**src/rtl/cpu_dbg_pkg.sv**
```systemverilog
// Shared constants for the CPU debug read path: state encodings and default widths.
package cpu_dbg_pkg;

    localparam int DEFAULT_DATA_W   = 16;
    localparam int DEFAULT_NUM_REGS = 8;

    localparam logic [2:0] IDLE = 3'd0;
    localparam logic [2:0] READ = 3'd1;
    localparam logic [2:0] CAPT = 3'd2;
    localparam logic [2:0] SEND = 3'd3;
    localparam logic [2:0] CSUM = 3'd4;
    localparam logic [2:0] DONE = 3'd5;

    typedef enum logic [2:0] {
        S_IDLE = IDLE,
        S_READ = READ,
        S_CAPT = CAPT,
        S_SEND = SEND,
        S_CSUM = CSUM,
        S_DONE = DONE
    } state_t;

endpackage

```
**src/rtl/reg_dump_reader.sv**
```systemverilog
// Reads R0..R(NUM_REGS-1) from the register bank and streams them over valid/ready.
// Define REG_DUMP_CHECKSUM_EN to append a modulo-2**DATA_W sum word at index NUM_REGS.
module reg_dump_reader
    import cpu_dbg_pkg::*;
#(
    parameter int NUM_REGS = DEFAULT_NUM_REGS,
    parameter int DATA_W   = DEFAULT_DATA_W,
    parameter int ADDR_W   = 3
) (
    input  logic              CLK,
    input  logic              reset,
    input  logic              start,
    output logic              busy,
    output logic              done,
    output logic [ADDR_W-1:0] rd_addr,
    input  logic [DATA_W-1:0] rd_data,
    output logic [DATA_W-1:0] out_data,
    output logic [ADDR_W:0]   out_index,
    output logic              out_valid,
    input  logic              out_ready
);

    localparam logic [ADDR_W-1:0] LAST_IDX = ADDR_W'(NUM_REGS - 1);

    state_t            state;
    logic [ADDR_W-1:0] idx;
`ifdef REG_DUMP_CHECKSUM_EN
    logic [DATA_W-1:0] sum;
`endif

    // NOTE: every register here is updated with <= so all branches see the
    // pre-edge values; a later <= in the same pass overrides the done default.
    always_ff @(posedge CLK) begin
        if (reset) begin
            state     <= S_IDLE;
            idx       <= '0;
            busy      <= 1'b0;
            done      <= 1'b0;
            rd_addr   <= '0;
            out_data  <= '0;
            out_index <= '0;
            out_valid <= 1'b0;
`ifdef REG_DUMP_CHECKSUM_EN
            sum       <= '0;
`endif
        end else begin
            done <= 1'b0;
            case (state)
                S_IDLE: begin
                    if (start) begin
                        idx     <= '0;
                        rd_addr <= '0;
                        busy    <= 1'b1;
                        state   <= S_READ;
`ifdef REG_DUMP_CHECKSUM_EN
                        sum     <= '0;
`endif
                    end
                end
                // Bank latches rd_addr this cycle; data is visible in CAPT.
                S_READ: state <= S_CAPT;
                S_CAPT: begin
                    out_data  <= rd_data;
                    out_index <= {1'b0, idx};
                    out_valid <= 1'b1;
                    state     <= S_SEND;
`ifdef REG_DUMP_CHECKSUM_EN
                    sum       <= sum + rd_data;
`endif
                end
                S_SEND: begin
                    if (out_valid && out_ready) begin
                        out_valid <= 1'b0;
                        if (idx == LAST_IDX) begin
`ifdef REG_DUMP_CHECKSUM_EN
                            state <= S_CSUM;
`else
                            done  <= 1'b1;
                            state <= S_DONE;
`endif
                        end else begin
                            idx     <= idx + 1'b1;
                            rd_addr <= idx + 1'b1;
                            state   <= S_READ;
                        end
                    end
                end
`ifdef REG_DUMP_CHECKSUM_EN
                // One idle cycle first keeps valid from staying high across words.
                S_CSUM: begin
                    if (!out_valid) begin
                        out_data  <= sum;
                        out_index <= (ADDR_W+1)'(NUM_REGS);
                        out_valid <= 1'b1;
                    end else if (out_ready) begin
                        out_valid <= 1'b0;
                        done      <= 1'b1;
                        state     <= S_DONE;
                    end
                end
`endif
                S_DONE: begin
                    busy  <= 1'b0;
                    state <= S_IDLE;
                end
                default: state <= S_IDLE;
            endcase
        end
    end

endmodule

```
**config.mk**
```make
export PLATFORM = ihp-sg13g2
export DESIGN_NAME = reg_dump_reader
export DESIGN_NICKNAME = d
export VERILOG_FILES = /design/src/rtl/cpu_dbg_pkg.sv /design/src/rtl/reg_dump_reader.sv
export SDC_FILE = /design/constraint.sdc
export NUM_CORES = 1
export LEC_CHECK = 0
export BUFFER_PORTS_ARGS = -buffer_cell sg13g2_buf_2
export CAP_MARGIN = 20
export CELL_PAD_IN_SITES_DETAIL_PLACEMENT = 1
export CELL_PAD_IN_SITES_GLOBAL_PLACEMENT = 2
export CORE_ASPECT_RATIO = 1.5
export CORE_MARGIN = 24
export CORE_UTILIZATION = 32
export DETAILED_ROUTE_END_ITERATION = 16
export GPL_ROUTABILITY_DRIVEN = 0
export PLACE_DENSITY_LB_ADDON = 0.08
export SKIP_LAST_GASP = 1
export SYNTH_ARGS = -nofsm -noshare
export SYNTH_HDL_FRONTEND = slang
export SYNTH_SLANG_ARGS = --single-unit
```
**constraint.sdc**
```tcl
create_clock -name CLK -period 1.1 [get_ports CLK]
set_input_delay 0.11 -clock CLK [delete_from_list [all_inputs] [get_ports CLK]]
set_output_delay 0.11 -clock CLK [all_outputs]
set_load 0.02 [all_outputs]
```
==> report_table.html, run 1 <==
<table>
<tr><th>Metric</th><th>Value</th></tr>
<tr><th colspan="2">Run status</th></tr>
<tr><td>Status</td><td>finished clean</td></tr>
<tr><th colspan="2">Worst setup path</th></tr>
<tr><td>Data arrival, critical path</td><td>about 1.1 ns</td></tr>
<tr><td>Highest cell delay on the worst timing path</td><td>roughly 0.25 ns</td></tr>
<tr><td>Highest fanout seen on the critical path</td><td>6</td></tr>
<tr><td>Startpoint-to-endpoint class of the critical path</td><td>reg -&gt; reg</td></tr>
<tr><td>Endpoint type of the worst setup path</td><td>flip-flop</td></tr>
<tr><td>Worst EP required</td><td>1.18 ns</td></tr>
<tr><td>Top delay family on crit path</td><td>simple AND/OR/NAND/NOR gates</td></tr>
<tr><td>Slowest CP cell</td><td>sg13g2_dfrbpq_1</td></tr>
<tr><td>Cells along the critical path</td><td>nand4_1, nor2_1, a221oi_1, or3_1</td></tr>
<tr><td>Sort of element at the start of the critical path</td><td>flip-flop</td></tr>
<tr><td>Number of buffer and inverter stages on the critical path</td><td>0</td></tr>
<tr><th colspan="2">Drt</th></tr>
<tr><td>Total detailed-routing wirelength</td><td>between 5 and 6 mm</td></tr>
<tr><td>WL Metal4</td><td>0 microns</td></tr>
<tr><td>Via count</td><td>1103</td></tr>
<tr><td>Drt first-iter violations</td><td>54</td></tr>
<tr><td>Remaining number of nets flagged by the antenna check after routing</td><td>0</td></tr>
<tr><td>Routed Metal2 length</td><td>3.236 mm</td></tr>
<tr><td>Post-DR vias/cell</td><td>between 5 and 6</td></tr>
<tr><td>DRC errors left</td><td>0</td></tr>
<tr><td>Drt pass-1 iters</td><td>4</td></tr>
<tr><td>Post-DR wirelength/cell</td><td>about 25 microns</td></tr>
<tr><td>Sum of Metal3 wire segment lengths after detailed routing</td><td>roughly 2.2 mm</td></tr>
<tr><th colspan="2">Clocking</th></tr>
<tr><td>Num CTS Buffers</td><td>5</td></tr>
<tr><td>Clock Pin Slew Worst Setup and Hold Paths</td><td>0.05 ns</td></tr>
<tr><td>Number of H-tree levels</td><td>2</td></tr>
<tr><td>Sinks on the clock net</td><td>28</td></tr>
<tr><td>Max Buffers Root-to-Sink</td><td>2</td></tr>
<tr><td>Root cell of the clock tree</td><td>sg13g2_buf_4</td></tr>
<tr><td>CTS tree</td><td>built</td></tr>
<tr><td>Clk Latency, worst-skew pair</td><td>approximately 0.2 ns</td></tr>
<tr><th colspan="2">Timing</th></tr>
<tr><td>Transition time of the tightest slew-check pin</td><td>between 0.15 and 0.2 ns</td></tr>
<tr><td>Max-fanout violation count</td><td>0</td></tr>
<tr><td>Accumulated negative setup slack</td><td>0 ns</td></tr>
<tr><td>F_max</td><td>roughly 1000 MHz</td></tr>
<tr><td>Relative slew slack</td><td>92.32%</td></tr>
<tr><td>Setup repair after global routing missed its margin</td><td>false</td></tr>
<tr><td>Clock skew after layout</td><td>0.004312 ns</td></tr>
<tr><td>Pins over their slew limit</td><td>0</td></tr>
<tr><td>Min cycle time layout</td><td>slightly below 1 ns</td></tr>
<tr><td>Final Hold Vio Count</td><td>0</td></tr>
<tr><td>Total setup violations reported at the end of the flow</td><td>0</td></tr>
<tr><td>Final period utilization</td><td>between 90% and 100%</td></tr>
<tr><th colspan="2">Synthesis</th></tr>
<tr><td>Register bit count reported by yosys</td><td>28</td></tr>
<tr><td>Post-Syn Area per Cell</td><td>between 15 and 20 sq um</td></tr>
<tr><td>Synthesis warning total</td><td>1</td></tr>
<tr><td>Library cell with the largest summed area after synthesis</td><td>sg13g2_dfrbpq_1</td></tr>
<tr><td>Primary FF master, synth</td><td>sg13g2_dfrbpq_1</td></tr>
<tr><td>Mapped Cells</td><td>approximately 140</td></tr>
<tr><td>Sequential cell area fraction in the yosys report</td><td>roughly 57%</td></tr>
<tr><td>Largest cells by area after synthesis</td><td>sg13g2_dfrbpq_1 57%, sg13g2_nand2_1 12%, sg13g2_a21oi_1 9.1%</td></tr>
<tr><td>Library cells used by synthesis</td><td>28</td></tr>
<tr><td>Netlist area before placement</td><td>~2400 sq um</td></tr>
<tr><td>Share of the synthesized area in the top cell type</td><td>57.19%</td></tr>
<tr><th colspan="2">Cells and area</th></tr>
<tr><td>Layout overhead on the synthesized area</td><td>25.26%</td></tr>
<tr><td>Antenna diodes</td><td>0</td></tr>
<tr><td>Sequential Area</td><td>between 1000 and 1500 sq um</td></tr>
<tr><td>Most used cells in the layout excluding fill and tap cells</td><td>47 x sg13g2_buf_2, 41 x sg13g2_nand2_1, 28 x sg13g2_tiehi</td></tr>
<tr><td>Filler cells</td><td>between 500 and 600</td></tr>
<tr><td>Final Non-Filler Cells</td><td>roughly 220</td></tr>
<tr><td>Area of the multi-input gates</td><td>~850 sq um</td></tr>
<tr><td>Commonest non-fill, non-tap cell in the layout</td><td>sg13g2_buf_2</td></tr>
<tr><td>Fraction of layout instances using a drive strength above 1</td><td>a little over a quarter</td></tr>
<tr><td>Number of nets in the layout</td><td>240</td></tr>
<tr><th colspan="2">Global route</th></tr>
<tr><td>Grt ovf</td><td>0</td></tr>
<tr><td>Global-route wire length before repair</td><td>8.150 mm</td></tr>
<tr><td>Initial antenna violation count</td><td>0</td></tr>
<tr><td>Overall global routing resource usage</td><td>under 10%</td></tr>
<tr><td>Via count of the first global-routing pass</td><td>around 1200</td></tr>
<tr><td>Largest net degree at the start of global routing</td><td>9</td></tr>
<tr><th colspan="2">Floorplanning</th></tr>
<tr><td>Die outline area</td><td>roughly 18000 sq um</td></tr>
<tr><td>Starting density of the core</td><td>between 30% and 40%</td></tr>
<tr><td>Boundary Pins</td><td>46</td></tr>
<tr><td>Rows</td><td>27</td></tr>
<tr><td>Tapcell count</td><td>0</td></tr>
<tr><td>Area of the core</td><td>between 7000 and 8000 sq um</td></tr>
<tr><td>Die X</td><td>118.7 microns</td></tr>
<tr><td>Vertical die dimension</td><td>roughly 150 microns</td></tr>
<tr><th colspan="2">Place</th></tr>
<tr><td>Port bufs</td><td>44</td></tr>
<tr><td>Half-perimeter wire length after placement</td><td>roughly 4.5 mm</td></tr>
<tr><td>Cell total after placement</td><td>~210</td></tr>
<tr><th colspan="2">Flow run</th></tr>
<tr><td>Max-capacitance violation count</td><td>0</td></tr>
<tr><th colspan="2">Worst hold path</th></tr>
<tr><td>Path type of the worst min-delay path</td><td>in -&gt; reg</td></tr>
<tr><th colspan="2">Power and ir drop</th></tr>
<tr><td>Static leakage</td><td>~0.25 uW</td></tr>
<tr><td>Total power density per cell area</td><td>roughly 670 nW/um^2</td></tr>
<tr><td>Peak supply drop</td><td>roughly 0.0028 V</td></tr>
</table>
-- Yosys cell counts (2+ instances only) --
cell type         n
sg13g2_nand4_1    3
sg13g2_nor3_1     4
sg13g2_buf_1      4
sg13g2_inv_1      5
sg13g2_a21oi_1   24
sg13g2_and2_1     4
sg13g2_dfrbpq_1  28
sg13g2_nor2b_1    2
sg13g2_nand2_1   41
sg13g2_nor2_1     6
sg13g2_o21ai_1    2
sg13g2_buf_8      2
-- worst reg2reg max path, stage by stage, from the launching register on --
cell	delay, ns
sg13g2_dfrbpq_1	0.25
sg13g2_nand4_1	0.21
sg13g2_nor2_1	0.15
sg13g2_a221oi_1	0.11
sg13g2_or3_1	0.15
-- timing repair --
action,CTS,global route
hold endpoints to repair,0,0
setup endpoints to repair,0,15
gates resized for setup,0,2
hold buffers,0,0
setup buffers,0,0
-- power by group --
| group | switching [uW] | internal [uW] |
|---|---|---|
| logic | 114 | 73.4 |
| clock network | 207 | 168 |
| registers | 19.2 | 1430 |
-- sequential cells by signal (all words and copies together), names as in the netlist --
signal	flops
idx	3
out_index	3
out_data	16
busy	1
done	1
out_valid	1
state	3
-- layout make-up --
cell class	count	area share [%]
Sequential cell	28	45.71
Multi-Input combinational cell	98	28.32
Timing Repair Buffer	53	15.64
Tie cell	29	7.005
Clock buffer	5	2.415
Inverter	5	0.9058
-- stage by stage --
step	setup slack [ns]	hold slack (ns)	cell area, sq um	power [uW]	utilization, %
2_1_floorplan	0.2502	0.2158	2595	1580	-
3_3_place_gp	0.1228	0.2805	2928	1649	40.67
3_5_place_dp	0.03161	0.2893	2928	1656	40.67
4_1_cts	0.01243	0.07471	3001	2035	41.67
5_1_grt	0.02610	0.06673	3005	2094	41.72
6_report	0.1072	0.08141	3005	2010	41.72
-- path summary, 6_finish.rpt --
check / from / to / slack [ns] / depth (start not counted)
worst min-delay path: rd_data[10] / out_data[10] / 0.08 / 3
worst min register to register: out_data[10] / out_data[10] / 0.30 / 2
worst max register to register: state[0] / idx[1] / 0.11 / 4
worst max-delay path: state[0] / idx[1] / 0.11 / 4
-- metal layers --
metal / vias to the layer above / global-route usage (%) / share of wire (%)
Metal5: - / 0 / 0
Metal4: 0 / 0 / 0
Metal3: 0 / 5.950 / 40
Metal2: 489 / 11.24 / 60
Metal1: 614 / - / -
-- cells by family after synthesis --
family | count (synthesis) | synth area share (%)
and+or+nand+nor | 69 | 23.98
AOI/OAI and AO/OA | 29 | 11.42
buffers and inverters | 13 | 6.808
other | 2 | 0.6052
DFF | 28 | 57.19
Power figures use the tool's default switching activity.
==> run 2, diff against run 1 <==
- CORE_UTILIZATION: 32 -> 33
- CTS_BUF_LIST: not set -> sg13g2_buf_2
- CTS_CLUSTER_DIAMETER: not set -> 50
==> report_table.html, run 2 (synthesis results as in run 1) <==
<table>
<tr><th>Metric</th><th>Value</th></tr>
<tr><th colspan="2">Floorplanning</th></tr>
<tr><td>Boundary Pins</td><td>46</td></tr>
<tr><td>Tapcell count</td><td>0</td></tr>
<tr><td>Rows</td><td>26</td></tr>
<tr><td>Vertical die dimension</td><td>roughly 150 microns</td></tr>
<tr><td>Die outline area</td><td>roughly 18000 sq um</td></tr>
<tr><td>Area of the core</td><td>just under 7000 sq um</td></tr>
<tr><td>Die X</td><td>approximately 120 microns</td></tr>
<tr><td>Starting density of the core</td><td>a little over a third</td></tr>
<tr><th colspan="2">Global route</th></tr>
<tr><td>Overall global routing resource usage</td><td>around 4.2%</td></tr>
<tr><td>Global-route wire length before repair</td><td>between 8 and 9 mm</td></tr>
<tr><td>Grt ovf</td><td>0</td></tr>
<tr><td>Via count of the first global-routing pass</td><td>between 1000 and 1500</td></tr>
<tr><td>Initial antenna violation count</td><td>0</td></tr>
<tr><td>Largest net degree at the start of global routing</td><td>9</td></tr>
<tr><th colspan="2">Timing</th></tr>
<tr><td>Relative slew slack</td><td>between 90% and 100%</td></tr>
<tr><td>Setup slack after layout</td><td>approximately 0.13 ns</td></tr>
<tr><td>Setup repair after global routing missed its margin</td><td>false</td></tr>
<tr><td>Final period utilization</td><td>between 80% and 90%</td></tr>
<tr><td>Accumulated negative setup slack</td><td>0 ns</td></tr>
<tr><td>Pins over their slew limit</td><td>0</td></tr>
<tr><td>Final Hold Vio Count</td><td>0</td></tr>
<tr><td>Clock skew after layout</td><td>0.006143 ns</td></tr>
<tr><td>F_max</td><td>1029 MHz</td></tr>
<tr><td>Total setup violations reported at the end of the flow</td><td>0</td></tr>
<tr><td>Hold WS</td><td>0.06775 ns</td></tr>
<tr><td>Min cycle time layout</td><td>~0.97 ns</td></tr>
<tr><td>Max-fanout violation count</td><td>0</td></tr>
<tr><td>Transition time of the tightest slew-check pin</td><td>~0.19 ns</td></tr>
<tr><th colspan="2">Clocking</th></tr>
<tr><td>Num CTS Buffers</td><td>5</td></tr>
<tr><td>Clk Latency, worst-skew pair</td><td>0.21 ns</td></tr>
<tr><td>Max Buffers Root-to-Sink</td><td>2</td></tr>
<tr><td>Root cell of the clock tree</td><td>sg13g2_buf_2</td></tr>
<tr><td>Hold-fix buffers, CTS</td><td>0</td></tr>
<tr><td>Sinks on the clock net</td><td>28</td></tr>
<tr><td>CTS tree</td><td>built</td></tr>
<tr><td>Number of H-tree levels</td><td>2</td></tr>
<tr><td>Clock Pin Slew Worst Setup and Hold Paths</td><td>approximately 0.08 ns</td></tr>
<tr><td>Setup fix buffers added after clock tree synthesis</td><td>0</td></tr>
<tr><th colspan="2">Power and ir drop</th></tr>
<tr><td>Overall power consumption</td><td>approximately 1900 uW</td></tr>
<tr><td>Peak supply drop</td><td>around 0.005 V</td></tr>
<tr><td>Total power density per cell area</td><td>about 640 nW/um^2</td></tr>
<tr><td>Static leakage</td><td>0.2294 uW</td></tr>
<tr><th colspan="2">Drt</th></tr>
<tr><td>Post-DR wirelength/cell</td><td>24.25 microns</td></tr>
<tr><td>Drt pass-1 iters</td><td>4</td></tr>
<tr><td>Via count</td><td>between 1000 and 1500</td></tr>
<tr><td>Routed Metal2 length</td><td>around 3.2 mm</td></tr>
<tr><td>Drt first-iter violations</td><td>32</td></tr>
<tr><td>Remaining number of nets flagged by the antenna check after routing</td><td>0</td></tr>
<tr><td>WL Metal4</td><td>8 microns</td></tr>
<tr><td>Total detailed-routing wirelength</td><td>around 5.3 mm</td></tr>
<tr><td>Post-DR vias/cell</td><td>approximately 5</td></tr>
<tr><td>DRC errors left</td><td>0</td></tr>
<tr><td>Sum of Metal3 wire segment lengths after detailed routing</td><td>~2.1 mm</td></tr>
<tr><th colspan="2">Worst setup path</th></tr>
<tr><td>Worst R2R Path Depth</td><td>5</td></tr>
<tr><td>Setup crit start</td><td>state[1]</td></tr>
<tr><td>Highest cell delay on the worst timing path</td><td>around 0.24 ns</td></tr>
<tr><td>Endpoint type of the worst setup path</td><td>flip-flop</td></tr>
<tr><td>Crit Reg-Reg Startpoint</td><td>state[1]</td></tr>
<tr><td>Startpoint-to-endpoint class of the critical path</td><td>reg -&gt; reg</td></tr>
<tr><td>Sort of element at the start of the critical path</td><td>flip-flop</td></tr>
<tr><td>FF-to-FF End</td><td>out_data[14]</td></tr>
<tr><td>Slack of the worst reg-to-reg path</td><td>between 0.1 and 0.15 ns</td></tr>
<tr><td>Data arrival, critical path</td><td>approximately 1.1 ns</td></tr>
<tr><td>Cells along the critical path</td><td>nor2b_2, and2_1, buf_1, nand2_1, a21oi_1</td></tr>
<tr><td>Highest fanout seen on the critical path</td><td>7</td></tr>
<tr><td>Slowest CP cell</td><td>sg13g2_dfrbpq_2</td></tr>
<tr><td>Worst EP required</td><td>approximately 1.2 ns</td></tr>
<tr><th colspan="2">Worst hold path</th></tr>
<tr><td>Hold-critical path endpoint</td><td>out_data[6]</td></tr>
<tr><td>Path type of the worst min-delay path</td><td>in -&gt; reg</td></tr>
<tr><td>Hold path depth</td><td>3</td></tr>
<tr><td>Hold Path Origin</td><td>rd_data[6]</td></tr>
<tr><th colspan="2">Cells and area</th></tr>
<tr><td>Commonest non-fill, non-tap cell in the layout</td><td>sg13g2_buf_2</td></tr>
<tr><td>Number of nets in the layout</td><td>241</td></tr>
<tr><td>Layout overhead on the synthesized area</td><td>24.28%</td></tr>
<tr><td>Fraction of layout instances using a drive strength above 1</td><td>approximately 26%</td></tr>
<tr><td>Antenna diodes</td><td>0</td></tr>
<tr><td>Reg with most FFs</td><td>out_data</td></tr>
<tr><td>Max FFs per register</td><td>16</td></tr>
<tr><td>Filler cells</td><td>between 500 and 600</td></tr>
<tr><td>Most used cells in the layout excluding fill and tap cells</td><td>51 x sg13g2_buf_2, 41 x sg13g2_nand2_1, 28 x sg13g2_tiehi</td></tr>
<tr><th colspan="2">Place</th></tr>
<tr><td>Port bufs</td><td>between 40 and 50</td></tr>
<tr><td>Worst slack at placement</td><td>between 0.08 and 0.09 ns</td></tr>
<tr><td>Half-perimeter wire length after placement</td><td>4.481 mm</td></tr>
<tr><th colspan="2">Flow run</th></tr>
<tr><td>Max-capacitance violation count</td><td>0</td></tr>
<tr><th colspan="2">Run status</th></tr>
<tr><td>Status</td><td>finished clean</td></tr>
</table>
[run 2: cell type report]
cell class | instances | area (sq um) | share of cell area [%]
multi-input combinational | 98 | 849.1 | 28.48
tie | 29 | 210.5 | 7.060
timing repair buffer | 54 | 475.4 | 15.95
clock buffer | 5 | 45.36 | 1.522
inverter | 5 | 27.22 | 0.9130
sequential | 28 | 1374 | 46.07
[run 2: what timing repair did]
item | in CTS | in global routing
endpoints found under the hold margin | 0 | 0
setup endpoints to repair | 0 | 16
gates resized for setup | 0 | 3
[run 2: where the power goes]
part,total [uW],switching (uW),internal [uW]
clock network,289,197,91.8
registers,1440,18.7,1420
logic,186,114,72.5
total,1910,330,1580
[run 2: how the worst max path moves through the flow]
stage	slack (ns)	to
after floorplan	0.25	idx[1]
after global placement	0.14	out_data[6]
after detailed placement	0.08	out_data[11]
after CTS	0.04	out_data[11]
after global routing	0.02	out_data[8]
final	0.13	out_data[14]
[run 2: critical path: cells and delay by family (launching register included)]
kind | cells | cell delay, ns
flip-flops | 1 | 0.24
AND/OR/NAND/NOR | 3 | 0.39
buffers and inverters | 1 | 0.15
AO/OA/AOI/OAI | 1 | 0.07
[run 2: routing by layer]
metal / vias up / global-route usage, % / share of wire (%)
Metal5: - / 0 / 0
Metal4: 0 / 0 / 0.15
Metal3: 4 / 6.218 / 40
Metal2: 476 / 11.17 / 60
Metal1: 617 / - / -
[run 2: stage by stage]
step                cell area, sq um  std cells  utilization [%]
finish                          2981        219            43.58
global route                    2981        219            43.58
CTS                             2976        219            43.50
detailed placement              2930        214            42.84
global placement                2930        214            42.84
floorplan                       2595        168                -
